`src/rtl/fetch_decode_reg.sv`:
```
// MIPS fetch stage: PC register, IF/ID pipeline register and
// field split of the latched instruction word.
module fetch_decode_reg #(
    parameter logic [31:0] RESET_PC  = 32'h0000_0000,
    parameter logic [31:0] NOP_INSTR = 32'h0000_0000
) (
    input  logic        clk,
    input  logic        rst,
    output logic [31:0] imem_addr,
    input  logic [31:0] imem_rdata,
    input  logic        imem_valid,
    input  logic        stall,
    input  logic        redirect,
    input  logic [31:0] redirect_pc,
    output logic        id_valid,
    output logic [31:0] id_instr,
    output logic [31:0] id_pc_plus4,
    output logic [5:0]  id_opcode,
    output logic [4:0]  id_rs,
    output logic [4:0]  id_rt,
    output logic [4:0]  id_rd,
    output logic [4:0]  id_shamt,
    output logic [5:0]  id_funct,
    output logic [15:0] id_imm16,
    output logic [25:0] id_target26,
    output logic [31:0] fetch_count
);

    logic [31:0] r_pc;
    logic        r_id_valid;
    logic [31:0] r_id_instr;
    logic [31:0] r_id_pc_plus4;
    logic [31:0] r_fetch_count;

    logic [31:0] w_pc_plus4;
    logic [31:0] w_redirect_pc;
    logic [31:0] w_reset_pc;

    assign w_pc_plus4    = r_pc + 32'd4;
    assign w_redirect_pc = {redirect_pc[31:2], 2'b00};
    assign w_reset_pc    = {RESET_PC[31:2], 2'b00};

    // PC and IF/ID update: redirect beats stall beats memory wait
    always_ff @(posedge clk or posedge rst) begin
        if (rst) begin
            r_pc          <= w_reset_pc;
            r_id_valid    <= 1'b0;
            r_id_instr    <= NOP_INSTR;
            r_id_pc_plus4 <= 32'd0;
            r_fetch_count <= 32'd0;
        end else if (redirect) begin
            r_pc       <= w_redirect_pc;
            r_id_valid <= 1'b0;
            r_id_instr <= NOP_INSTR;
        end else if (stall) begin
            r_pc       <= r_pc;
            r_id_valid <= r_id_valid;
        end else if (!imem_valid) begin
            r_id_valid <= 1'b0;
            r_id_instr <= NOP_INSTR;
        end else begin
            r_pc          <= w_pc_plus4;
            r_id_valid    <= 1'b1;
            r_id_instr    <= imem_rdata;
            r_id_pc_plus4 <= w_pc_plus4;
            r_fetch_count <= r_fetch_count + 32'd1;
        end
    end

    assign imem_addr   = r_pc;
    assign id_valid    = r_id_valid;
    assign id_instr    = r_id_instr;
    assign id_pc_plus4 = r_id_pc_plus4;
    assign fetch_count = r_fetch_count;

    assign id_opcode   = r_id_instr[31:26];
    assign id_rs       = r_id_instr[25:21];
    assign id_rt       = r_id_instr[20:16];
    assign id_rd       = r_id_instr[15:11];
    assign id_shamt    = r_id_instr[10:6];
    assign id_funct    = r_id_instr[5:0];
    assign id_imm16    = r_id_instr[15:0];
    assign id_target26 = r_id_instr[25:0];

endmodule

```
`config.mk`:
```
export PLATFORM = ihp-sg13g2
export DESIGN_NAME = fetch_decode_reg
export DESIGN_NICKNAME = d
export VERILOG_FILES = /design/src/rtl/fetch_decode_reg.sv
export SDC_FILE = /design/constraint.sdc
export NUM_CORES = 1
export LEC_CHECK = 0
export BUFFER_PORTS_ARGS = -buffer_cell sg13g2_buf_2
export CAP_MARGIN = 0
export CORE_MARGIN = 25
export CORE_UTILIZATION = 45
export CTS_CLUSTER_SIZE = 6
export DETAILED_ROUTE_END_ITERATION = 10
export GPL_TIMING_DRIVEN = 0
export PLACE_DENSITY = 0.78
export SETUP_SLACK_MARGIN = 0.5
export SLEW_MARGIN = 10
export SYNTH_ARGS = -nofsm -noshare
export SYNTH_HDL_FRONTEND = slang
export SYNTH_SLANG_ARGS = --single-unit
```
`constraint.sdc`:
```
create_clock -name clk -period 2.65 [get_ports clk]
set_clock_uncertainty 0.15 [all_clocks]
set_input_delay 0.3975 -clock clk [delete_from_list [all_inputs] [get_ports clk]]
set_output_delay 0.3975 -clock clk [all_outputs]
set_load 0.1 [all_outputs]
```
### After elaboration in Yosys (flattened, before gate mapping)

Index checks and enable logic that the tools add are counted.

* bits of input ports: 69
* bits in registers: 129

* equality and inequality tests: 1
* bitwise logic cells: 2
* muxes and demuxes: 9
* $add $sub $neg: 2
* reduce and logical (&&, ||, !) cells: 3

Operators by type and width (count)
* two-way mux 32 bit: 6
* adder 32 x 1 -> 32 bit, second input constant: 1
* adder 32 x 3 -> 32 bit, second input constant: 1
* two-way mux 1 bit: 3
* AND reduction 3 bit: 1
* != test 2 x 1 -> 1 bit, second input constant: 1
* NOT 1 bit: 2
* AND reduction 2 bit: 1
* nonzero test 2 bit: 1

### Depth between registers and ports, before layout

Gate-level depths: netlist of the first run.

* depth in word-level cells: 4
* depth in mapped cells: 9
* gate-level depth less buffers: 5

### Worst setup path before layout of the first run

No wires, ideal clock.

* path type: register to register
* start: register r_pc[2] (netlist: imem_addr[2])
* end: register r_pc[25] (netlist: imem_addr[25])
* arrival time: 1543 ps
* path slack: 827 ps
* data required time: 2370 ps
* stages on the path, launching flop included: 10
* period minus slack after synthesis: 1823 ps
* path through: dfrbpq_1 > buf_8 > nand3_1 > buf_4 > nor4_2 > buf_8 > buf_16 > nand4_1 > xor2_1 > o21ai_1

* cells in the longest elaborated chain, start to end: 4

Ends and longest elaborated chain
* start, declared: line 29 `logic [31:0] r_pc;`
* start signal, assigned: line 46 `r_pc <= w_reset_pc;`
* start signal, assigned: line 52 `r_pc <= w_redirect_pc;`
* start signal, assigned: line 56 `r_pc <= r_pc;`
* adder 32 x 3 -> 32 bit: line 39 `assign w_pc_plus4 = r_pc + 32'd4;`
* two-way mux 32 bit: line 58 `end else if (!imem_valid) begin`
* two-way mux 32 bit: line 55 `end else if (stall) begin`
* two-way mux 32 bit: line 51 `end else if (redirect) begin`

Every way passes these cells. The select of a mux whose other input is x is not followed.
A chain may end at the register's enable or synchronous reset.

### Worst setup path in the final report of the first run

* start: register r_pc[2] (netlist: imem_addr[2])
* end: register r_pc[19] (netlist: imem_addr[19])

Same word-level chain as after synthesis.

==> impl_metrics.json, run 1 <==
{
  "drv_slew": 0,
  "routed_wirelength_um": 31400,
  "dpl.hpwl_um": 25200,
  "grt_use_total_pct": 9.45,
  "synth.most_common_cell": "dfrbpq_1",
  "n_tap_cell": 0,
  "drv_fanout": 1,
  "worst_pin_slew_ps": 321,
  "peakVddDrop_mv": 4.43,
  "yosysTopAreaCellShare_pct": 53.8,
  "max_cap_violations": 0,
  "dieArea_mm2": 0.0437,
  "yosysTopAreaCell": "dfrbpq_1",
  "h-tree-depth": 5,
  "critPathArrivalTime_ps": 2000,
  "antenna_found_initial": 0,
  "netlist_instances": 664,
  "n_antenna_cell": 0,
  "violations": "fanout limit",
  "required_ps": 2730,
  "regArea_mm2": 0.00612,
  "hold_buffers": 0,
  "core-area_mm2": 0.0245,
  "clock_tree.buffer_depth": 3,
  "cts_tree": "done",
  "drtIter0Drc": 429,
  "clk_latency_ps": 370,
  "yosysWarnings": 1,
  "ioPinCount": 272,
  "cts_buffers": 49,
  "root_buffer": "buf_8",
  "slew_headroom_pct": 87.2,
  "drcViolationCount": 0,
  "grt_pass1_vias": 5941,
  "grt_pass1_wl_um": 46000,
  "avgSynthCellArea_um2": 17.1,
  "synth_ff_type": "dfrbpq_1",
  "hold_viol_final": 0,
  "final_cell_area_mm2": 0.0157,
  "cp_max_fo": 8,
  "path_class": "reg -> reg",
  "wl_per_cell_um": 30.3,
  "yosysSeqAreaShare_pct": 53.8,
  "fillers": 1246,
  "period_minus_slack_ps": 1920,
  "cts.reportedPaths.clkPinSlew_ps": 20,
  "netlist_top_cells_count": "dfrbpq_1, buf_1, xor2_1, nand2_1, nor2_1",
  "vias_per_cell": 5.54,
  "fin_crit_sh_pct": 72.5,
  "placed_area_mm2": 0.0142,
  "status": "finished with violations",
  "setup-violations-final": 0,
  "finalWorstSetupSlack_ps": 728,
  "synth-seq-cells": 125,
  "syn_to_final_growth_pct": 37.9,
  "initial_core_util_pct": 46.3,
  "grt_max_degree": 17,
  "synth_area_leaders": "dfrbpq_1, xor2_1, buf_1",
  "postRouteAntennaNets": 0,
  "final_nets": 1102,
  "drt-pass1-iter-count": 5,
  "grt-ovfl-total": 0,
  "cts_sinks": 125,
  "multiInputGateArea_mm2": 0.00396,
  "max_freq_ghz": 0.520,
  "crit_path_end_kind": "register",
  "gp_congestion": 0.627,
  "dp_slack_ps": 501,
  "rsz0062_at_grt": "no",
  "die_w_um": 209,
  "rows": 41,
  "netlist-cell-type-count": 30,
  "leakagePower_nw": 678,
  "drive_gt1_share_pct": 33.1,
  "fp.dieH_um": 209,
  "vias": 5724,
  "io_buffers": 264,
  "p_per_area_mw_per_mm2": 422,
  "worstSetupStartpointType": "register",
  "p_total_mw": 6.62,
  "tns_ps": 0,
  "hold_path_class": "in -> reg",
  "syn_area_mm2": 0.0114
}
[what timing repair did]
item,4_1_cts,5_1_grt
setup buffers,0,0
gates resized for setup,0,1
endpoints found under the setup margin,0,12
[worst paths after layout]
check / start / endpoint / slack (ps) / cells past startpoint
setup / recovery: imem_addr[2]$_DFFE_PP0P_ / imem_addr[19]$_DFFE_PP0P_ / 730 / 11
hold / removal: redirect_pc[24] / imem_addr[24]$_DFFE_PP0P_ / 50 / 3
setup reg to reg: imem_addr[2]$_DFFE_PP0P_ / imem_addr[19]$_DFFE_PP0P_ / 730 / 11
hold reg to reg: fetch_count[31]$_DFFE_PP0P_ / fetch_count[31]$_DFFE_PP0P_ / 130 / 1
max in group asynchronous: rst / id_instr[26]$_DFFE_PP0P_ / 1360 / 6
min in group asynchronous: rst / imem_addr[9]$_DFFE_PP0P_ / 270 / 3
[stage by stage]
step / std cells / util, % / hold slack [ps]
6_report: 1034 / 63.9 / 46.3
5_1_grt: 1034 / 63.9 / 7.73
4_1_cts: 1034 / 63.9 / 31.4
3_5_place_dp: 982 / 57.7 / 125
3_3_place_gp: 931 / 56.2 / 116
2_1_floorplan: 667 / - / 343
[state kept, by name, summed over array words and instances (netlist names)]
name         cells
imem_addr       30
id_pc_plus4     30
id_valid         1
fetch_count     32
id_instr        32
[worst max-delay path, cell delays in order (launching register included)]
cell and delay, ps:
dfrbpq_1 190, buf_8 90, nand3_1 80, buf_4 120, nor4_2 180, buf_8 120, buf_2 160, buf_16 110
buf_1 170, nand4_1 190, xor2_1 140, o21ai_1 80
[area by class of cell]
type / instances / area share [%]
clock buffers: 49 / 9.59
tie cells: 4 / 0.185
clock inverters: 3 / 0.104
flip-flops and latches: 125 / 39.0
plain buffers: 122 / 6.84
inverters: 39 / 1.36
repair buffers: 315 / 17.6
multi-input cells: 377 / 25.2
[placed cells by master (no fill, tap or decap), types with 2 or more instances in the layout]
master	Yosys	final
buf_1	100	150
nor4_2	3	3
buf_2	9	274
nor2_1	47	47
nand2b_1	2	2
xnor2_1	37	37
buf_8	5	38
nand2_1	51	51
and2_1	6	6
tielo	1	4
nand4_1	35	35
xor2_1	54	54
a21oi_1	30	30
buf_4	7	7
buf_16	1	17
dfrbpq_1	125	125
o21ai_1	29	29
a22oi_1	32	32
and3_1	7	7
nor3_1	6	6
inv_1	39	41
and4_1	2	2
nand3_1	29	29
[logic make-up after synthesis]
family	after synthesis	synth area share [%]
mux	1	0.160
xor+xnor	91	11.6
other cells	1	0.0638
flops	125	53.8
simple gates	193	15.2
compound gates	92	7.87
buf+inv	161	11.3
[where the power goes]
group	switching [mW]	internal (mW)	total [mW]
logic	1.01	0.260	1.27
clock network	0.709	1.79	2.50
registers	0.0955	2.75	2.85
[metal layers]
metal | wire length [µm] | GRT usage, % | vias to the layer above
Metal1 | - | - | 2975
Metal2 | 15100 | 21.8 | 2599
Metal3 | 15300 | 16.3 | 146
Metal4 | 990 | 0.265 | 4
Metal5 | 8 | 0 | -
(Power assumes the default switching activity.)
==> run 2, diff against run 1 <==
CORE_UTILIZATION = 50   (was 45)
PLACE_DENSITY = 0.82   (was 0.78)
clock period = 2 ns   (was 2.65 ns; I/O delays follow)
==> impl_metrics.json, run 2 (same netlist as run 1, synthesis figures left out) <==
{
  "grt-ovfl-total": 0,
  "h-tree-depth": 5,
  "n_antenna_cell": 0,
  "worst_pin_slew_ps": 346,
  "period_minus_slack_ps": 1640,
  "power_frac_seq_pct": 41.9,
  "fin_crit_sh_pct": 81.8,
  "path_class": "reg -> reg",
  "status": "finished with violations",
  "finalWorstSetupSlack_ps": 365,
  "critPathArrivalTime_ps": 1710,
  "rsz0062_at_grt": "yes",
  "leakagePower_nw": 484,
  "slew_headroom_pct": 86.2,
  "root_buffer": "buf_8",
  "required_ps": 2070,
  "p_clk_share_pct": 37.7,
  "n_tap_cell": 0,
  "antenna_found_initial": 0,
  "wl_metal3_um": 18100,
  "initial_core_util_pct": 51.4,
  "slowest_delay_ps": 240,
  "p_sw_share_pct": 28.1,
  "placed_area_mm2": 0.0143,
  "drtIter0Drc": 517,
  "metal4_length_um": 2690,
  "crit_path_end_kind": "register",
  "setup-violations-final": 0,
  "final_cell_area_mm2": 0.0175,
  "grt_pass1_vias": 6560,
  "peakVddDrop_mv": 17.7,
  "cts.reportedPaths.clkPinSlew_ps": 30,
  "p_int_mw": 6.51,
  "cp_max_fo": 8,
  "cts_buffers": 49,
  "io_buffers": 264,
  "gp_congestion": 0.629,
  "wl_metal2_um": 18400,
  "crit_chain": "buf_8 -> nand4_1 -> nor4_2 -> buf_8 -> buf_16 -> buf_16 -> buf_16 -> buf_1 -> nand2_2 -> xor2_1 -> a21oi_1",
  "max_freq_ghz": 0.611,
  "p_switching_mw": 2.54,
  "routed_wirelength_um": 39300,
  "wl_per_cell_um": 34.4,
  "grt_pass1_wl_um": 54500,
  "final_nets": 1204,
  "violations": "fanout limit",
  "dpl.hpwl_um": 25500,
  "vias_per_cell": 5.97,
  "grt_use_total_pct": 12.3,
  "clk_latency_ps": 380,
  "ioPinCount": 272,
  "crit_slowest_cell": "nor4_2",
  "mostFrequentLayoutCell": "buf_2",
  "drt-pass1-iter-count": 4,
  "final_cell_mix": "buf_2, buf_1, dfrbpq_1",
  "clock_tree.buffer_depth": 3,
  "dp_slack_ps": -97.0,
  "drive_gt1_share_pct": 36.2,
  "cts_sinks": 125,
  "drcViolationCount": 0,
  "vias": 6822,
  "hold_path_class": "in -> reg",
  "crit_path_frequent_cell": "buf_16",
  "dieArea_mm2": 0.0403,
  "comb_power_share_pct": 20.3,
  "fp.dieH_um": 201,
  "p_per_area_mw_per_mm2": 517,
  "rows": 39,
  "grt_max_degree": 17,
  "drv_fanout": 1,
  "worstSetupStartpointType": "register",
  "cts_tree": "done",
  "syn_to_final_growth_pct": 54.1,
  "core-area_mm2": 0.0221,
  "hold_viol_final": 0,
  "max_cap_violations": 0,
  "tns_ps": 0,
  "postRouteAntennaNets": 0,
  "drv_slew": 0,
  "die_w_um": 201
}
==> run 2: repair_timing <==
item / CTS / global route
hold endpoints to repair: 60 / 1
pin swaps: 14 / 27
hold buffers: 60 / 1
setup buffers: 13 / 29
setup endpoints to repair: 45 / 62
gates resized for setup: 27 / 26
==> run 2: layer usage <==
layer	global-route usage [%]	vias to the layer above	share of wire [%]
Metal1	-	3186	-
Metal2	29.9	3222	47
Metal5	0	-	0.15
Metal3	19.6	399	46
Metal4	1.01	15	6.8
==> run 2: path summary, 6_finish.rpt <==
| path | end | slack, ps | cells after the start | startpoint |
|---|---|---|---|---|
| worst max-delay path | id_pc_plus4[17]$_DFFE_PP0P_ | 360 | 11 | imem_addr[10]$_DFFE_PP0P_ |
| min in group asynchronous | id_instr[22]$_DFFE_PP0P_ | 300 | 4 | rst |
| max in group asynchronous | id_instr[28]$_DFFE_PP0P_ | 840 | 6 | rst |
| worst min-delay path | id_instr[18]$_DFFE_PP0P_ | 70 | 3 | imem_rdata[18] |
| worst max register to register | id_pc_plus4[17]$_DFFE_PP0P_ | 360 | 11 | imem_addr[10]$_DFFE_PP0P_ |
| worst min register to register | fetch_count[22]$_DFFE_PP0P_ | 130 | 1 | fetch_count[22]$_DFFE_PP0P_ |
==> run 2: power by group through the flow <==
| stage | Sequential, mW | Clock (mW) | Combinational, mW |
|---|---|---|---|
| 2_1_floorplan | 4.60 | 0 | 0.482 |
| 3_3_place_gp | 3.81 | 0 | 1.66 |
| 3_5_place_dp | 3.81 | 0 | 1.69 |
| 4_1_cts | 3.80 | 3.40 | 1.78 |
| 5_1_grt | 3.82 | 3.55 | 1.92 |
| 6_report | 3.80 | 3.41 | 1.84 |
==> run 2: area by class of cell <==
type / count / area (µm²)
tie: 4 / 29.0
inverter: 39 / 218
clock inverter: 3 / 16.3
timing repair buffer: 417 / 4360
multi-input combinational: 377 / 3990
sequential: 125 / 6200
clock buffer: 55 / 1550
fill: 785 / 4620
buffer: 122 / 1160
==> run 2: through the flow <==
step / util [%] / instances / power (mW) / hold slack [ps]
6_report: 79.1 / 1142 / 9.05 / 71.6
5_1_grt: 79.1 / 1142 / 9.29 / 59.7
4_1_cts: 77.4 / 1112 / 8.97 / 4.88
3_5_place_dp: 64.6 / 981 / 5.50 / 118
3_3_place_gp: 62.9 / 931 / 5.47 / 117
2_1_floorplan: - / 667 / 5.08 / 246
==> run 2: worst max-delay path: cells and delay by family, from the launching register on <==
kind | cells | cell delay, ps
xor+xnor | 1 | 120
flops | 1 | 190
compound gates | 1 | 120
simple gates | 3 | 420
buf+inv | 6 | 500
==> run 3, diff against run 2 <==
ABC_AREA = 1   (was not set)
CORE_UTILIZATION = 45   (was 50)
PLACE_DENSITY = 0.79   (was 0.82)
clock period = 1.35 ns   (was 2 ns; I/O delays follow)
==> impl_metrics.json, run 3 <==
{
  "root_buffer": "buf_8",
  "yosysSeqAreaShare_pct": 57.4,
  "netlist_instances": 686,
  "netlist_top_cells_count": "dfrbpq_1, nand2_1, buf_1, inv_1, o21ai_1",
  "die_w_um": 204,
  "io_buffers": 264,
  "rows": 40,
  "cts_sinks": 125,
  "postCtsSetupBuffers": 126,
  "initial_core_util_pct": 46.1,
  "ioPinCount": 272,
  "yosysTopAreaCellShare_pct": 57.4,
  "fp.dieH_um": 204,
  "avgSynthCellArea_um2": 15.5,
  "yosysWarnings": 1,
  "synth_area_leaders": "dfrbpq_1, nand2_1, buf_1",
  "netlist-cell-type-count": 27,
  "lastStage": "clock tree synthesis (4_1_cts)",
  "hold_buffers": 67,
  "syn_area_mm2": 0.0107,
  "cts_buffers": 49,
  "status": "did not finish",
  "dpl.hpwl_um": 25900,
  "dp_slack_ps": -819,
  "h-tree-depth": 5,
  "error_line": "[ERROR DPL-0038] Utilization greater than 100%, impossible to legalize",
  "synth_ff_type": "dfrbpq_1",
  "gp_congestion": 0.593,
  "synth-seq-cells": 125,
  "yosysTopAreaCell": "dfrbpq_1",
  "post_cts_resized": 546,
  "clock_tree.buffer_depth": 3
}
run 3: cell types whose count changed after synthesis, moves of 28 or more:
| cell | before | now |
|---|---|---|
| nand3_1 | 29 | 60 |
| inv_1 | 39 | 97 |
| o21ai_1 | 29 | 64 |
| xor2_1 | 54 | 8 |
| nand4_1 | 35 | 7 |
| nand2_1 | 51 | 125 |
run 3: cells by family after synthesis:
kind of cell    synth area share, %
simple gates                   19.6
buf+inv                        12.0
flops                          57.4
compound gates                 6.82
xor+xnor                       4.08
other cells                  0.0680
run 3: metrics by stage:
step / std cells / TNS (ps) / utilization [%] / hold WS (ps) / cell area [µm²]
2_1_floorplan: 689 / -23290 / - / 145 / 14100
3_3_place_gp: 953 / -25960 / 71.1 / 119 / 16500
3_5_place_dp: 995 / -54460 / 72.4 / 131 / 16800
==> run 4, diff against run 3 <==
CORE_UTILIZATION = 40   (was 45)
CTS_CLUSTER_SIZE = not set   (was 6)
PLACE_DENSITY = not set   (was 0.79)
PLACE_DENSITY_LB_ADDON = 0.15   (was not set)
SETUP_SLACK_MARGIN = not set   (was 0.5)
clock period = 1.8 ns   (was 1.35 ns; I/O delays follow)
==> impl_metrics.json, run 4 <==
{
  "drive_gt1_share_pct": 32.1,
  "yosysTopAreaCell": "dfrbpq_1",
  "critPathArrivalTime_ps": 1860,
  "required_ps": 1900,
  "grt.busiest_layer": "Metal2",
  "fin_crit_sh_pct": 97.7,
  "final_cell_mix": "buf_2, buf_1, dfrbpq_1",
  "n_antenna_cell": 0,
  "cts_sinks": 125,
  "dieArea_mm2": 0.0455,
  "gp_congestion": 0.627,
  "metal4_length_um": 569,
  "h-tree-depth": 5,
  "n_tap_cell": 0,
  "wl_metal3_um": 15900,
  "grt_pass1_vias": 6275,
  "crit_slowest_cell": "dfrbpq_2",
  "core-area_mm2": 0.0258,
  "critical_path.top_delay_family": "simple AND/OR/NAND/NOR gates",
  "postRouteAntennaNets": 0,
  "gr-usage-metal2_pct": 20.9,
  "drtIter0Drc": 308,
  "fillers": 1354,
  "clock_tree.buffer_depth": 3,
  "wl_per_cell_um": 27.8,
  "slowest_delay_ps": 190,
  "routed_wirelength_um": 31900,
  "ioPinCount": 272,
  "crit_path_end_kind": "register",
  "cts_buffers": 49,
  "synth-seq-cells": 125,
  "worst-path-buf-inv": 1,
  "yosysTopAreaCellShare_pct": 57.4,
  "peakVddDrop_mv": 27.9,
  "netlist_instances": 686,
  "drv_fanout": 1,
  "netlist-cell-type-count": 27,
  "synth_area_leaders": "dfrbpq_1, nand2_1, buf_1",
  "violations": "fanout limit",
  "worstSetupStartpointType": "register",
  "grt_pass1_wl_um": 46200,
  "die_w_um": 213,
  "p_per_area_mw_per_mm2": 608,
  "syn_area_mm2": 0.0107,
  "syn_to_final_growth_pct": 53.3,
  "clk_latency_ps": 370,
  "synth_ff_type": "dfrbpq_1",
  "crit_path_frequent_cell": "nor3_2",
  "io_buffers": 264,
  "final_cell_area_mm2": 0.0164,
  "rsz0062_at_grt": "yes",
  "drv_slew": 0,
  "placed_area_mm2": 0.0134,
  "drt-pass1-iter-count": 4,
  "wl_metal2_um": 15400,
  "slew_headroom_pct": 89.3,
  "yosysSeqAreaShare_pct": 57.4,
  "cp_max_fo": 4,
  "leakagePower_nw": 722,
  "grtUsagemetal4_pct": 0.145,
  "antenna_found_initial": 0,
  "status": "finished with violations",
  "fin_util_pct": 63.3,
  "avgSynthCellArea_um2": 15.5,
  "max_cap_violations": 0,
  "rows": 42,
  "cts_tree": "done",
  "vias": 5833,
  "setup-violations-final": 0,
  "crit_chain": "nand3_1 -> nor3_2 -> nand4_1 -> nor3_2 -> nand4_1 -> buf_4 -> nor3_2 -> nand3_1 -> nand2_1 -> nand2_1 -> nand2_2 -> nand2_2",
  "dpl.hpwl_um": 24500,
  "max_freq_ghz": 0.569,
  "root_buffer": "buf_8",
  "grt_use_total_pct": 9.20,
  "grtUsagemetal3_pct": 16.2,
  "yosysWarnings": 1,
  "cts.reportedPaths.clkPinSlew_ps": 20,
  "period_minus_slack_ps": 1760,
  "vias_per_cell": 5.09,
  "mostFrequentLayoutCell": "buf_2",
  "path_class": "reg -> reg",
  "netlist_top_cells_count": "dfrbpq_1, nand2_1, buf_1, inv_1, o21ai_1",
  "grt_max_degree": 17,
  "grt-ovfl-total": 0,
  "initial_core_util_pct": 41.3,
  "drcViolationCount": 0,
  "fp.dieH_um": 213,
  "final_nets": 1215,
  "worst_pin_slew_ps": 267,
  "hold_viol_final": 0,
  "hold_path_class": "in -> reg"
}
[run 4: cell counts after synthesis]
No cell type changed its count.
[run 4: logic make-up after synthesis]
kind of cell | after synthesis | share of synthesized area (%)
buffers and inverters | 198 | 12.0
xor gates and xnor gates | 30 | 4.08
other | 1 | 0.0680
and+or+nand+nor | 253 | 19.6
DFF | 125 | 57.4
AOI/OAI and AO/OA | 79 | 6.82
[run 4: final timing paths]
check | from | end | slack (ps) | cells after the start
worst max-delay path | imem_addr[3]$_DFFE_PP0P_ | id_pc_plus4[31]$_DFFE_PP0P_ | 40 | 12
worst min-delay path | stall | id_instr[27]$_DFFE_PP0P_ | 100 | 4
worst max register to register | imem_addr[3]$_DFFE_PP0P_ | id_pc_plus4[31]$_DFFE_PP0P_ | 40 | 12
worst min register to register | fetch_count[31]$_DFFE_PP0P_ | fetch_count[31]$_DFFE_PP0P_ | 130 | 1
max in group asynchronous | rst | fetch_count[0]$_DFFE_PP0P_ | 710 | 6
min in group asynchronous | rst | id_instr[28]$_DFFE_PP0P_ | 310 | 4
[run 4: cell type report]
type                       count  area, µm²  share of cell area, %
multi-input combinational    362       3360                   20.5
inverter                      98        553                   3.38
sequential                   125       6140                   37.5
tie                            4       29.0                  0.178
buffer                       100        742                   4.54
clock inverter                 3       16.3                 0.0999
timing repair buffer         406       4010                   24.5
clock buffer                  49       1500                   9.20
[run 4: per-layer routing]
| metal | up-vias | part of all wire [%] |
|---|---|---|
| Metal3 | 78 | 50 |
| Metal5 | - | 0 |
| Metal2 | 2644 | 48 |
| Metal1 | 3111 | - |
| Metal4 | 0 | 1.8 |
[run 4: timing repair]
item / CTS / global route
hold buffers: 62 / 0
setup buffers: 19 / 19
endpoints found under the hold margin: 62 / 0
gates resized for setup: 5 / 26
pin swaps: 10 / 21
setup endpoints to repair: 39 / 49
[run 4: through the flow]
step | instances | TNS [ps] | hold slack [ps] | setup WS (ps) | power [mW]
5_1_grt | 1147 | -3170 | 94.3 | -167 | 10.2
3_5_place_dp | 995 | -17370 | 129 | -413 | 6.16
2_1_floorplan | 689 | -9840 | 219 | -353 | 5.71
4_1_cts | 1128 | 0 | 85.7 | 0.815 | 9.93
3_3_place_gp | 953 | -68970 | 119 | -498 | 6.14
6_report | 1147 | 0 | 104 | 41.4 | 9.94
[run 4: worst min-delay path, delay by kind of cell]
kind,cells,cell delay [ps]
compound gates,1,80
buf+inv,2,190
simple gates,1,40
[run 4: where the power goes]
part | switching, mW | internal (mW)
logic | 1.57 | 0.463
clock network | 1.04 | 2.63
registers | 0.130 | 4.10
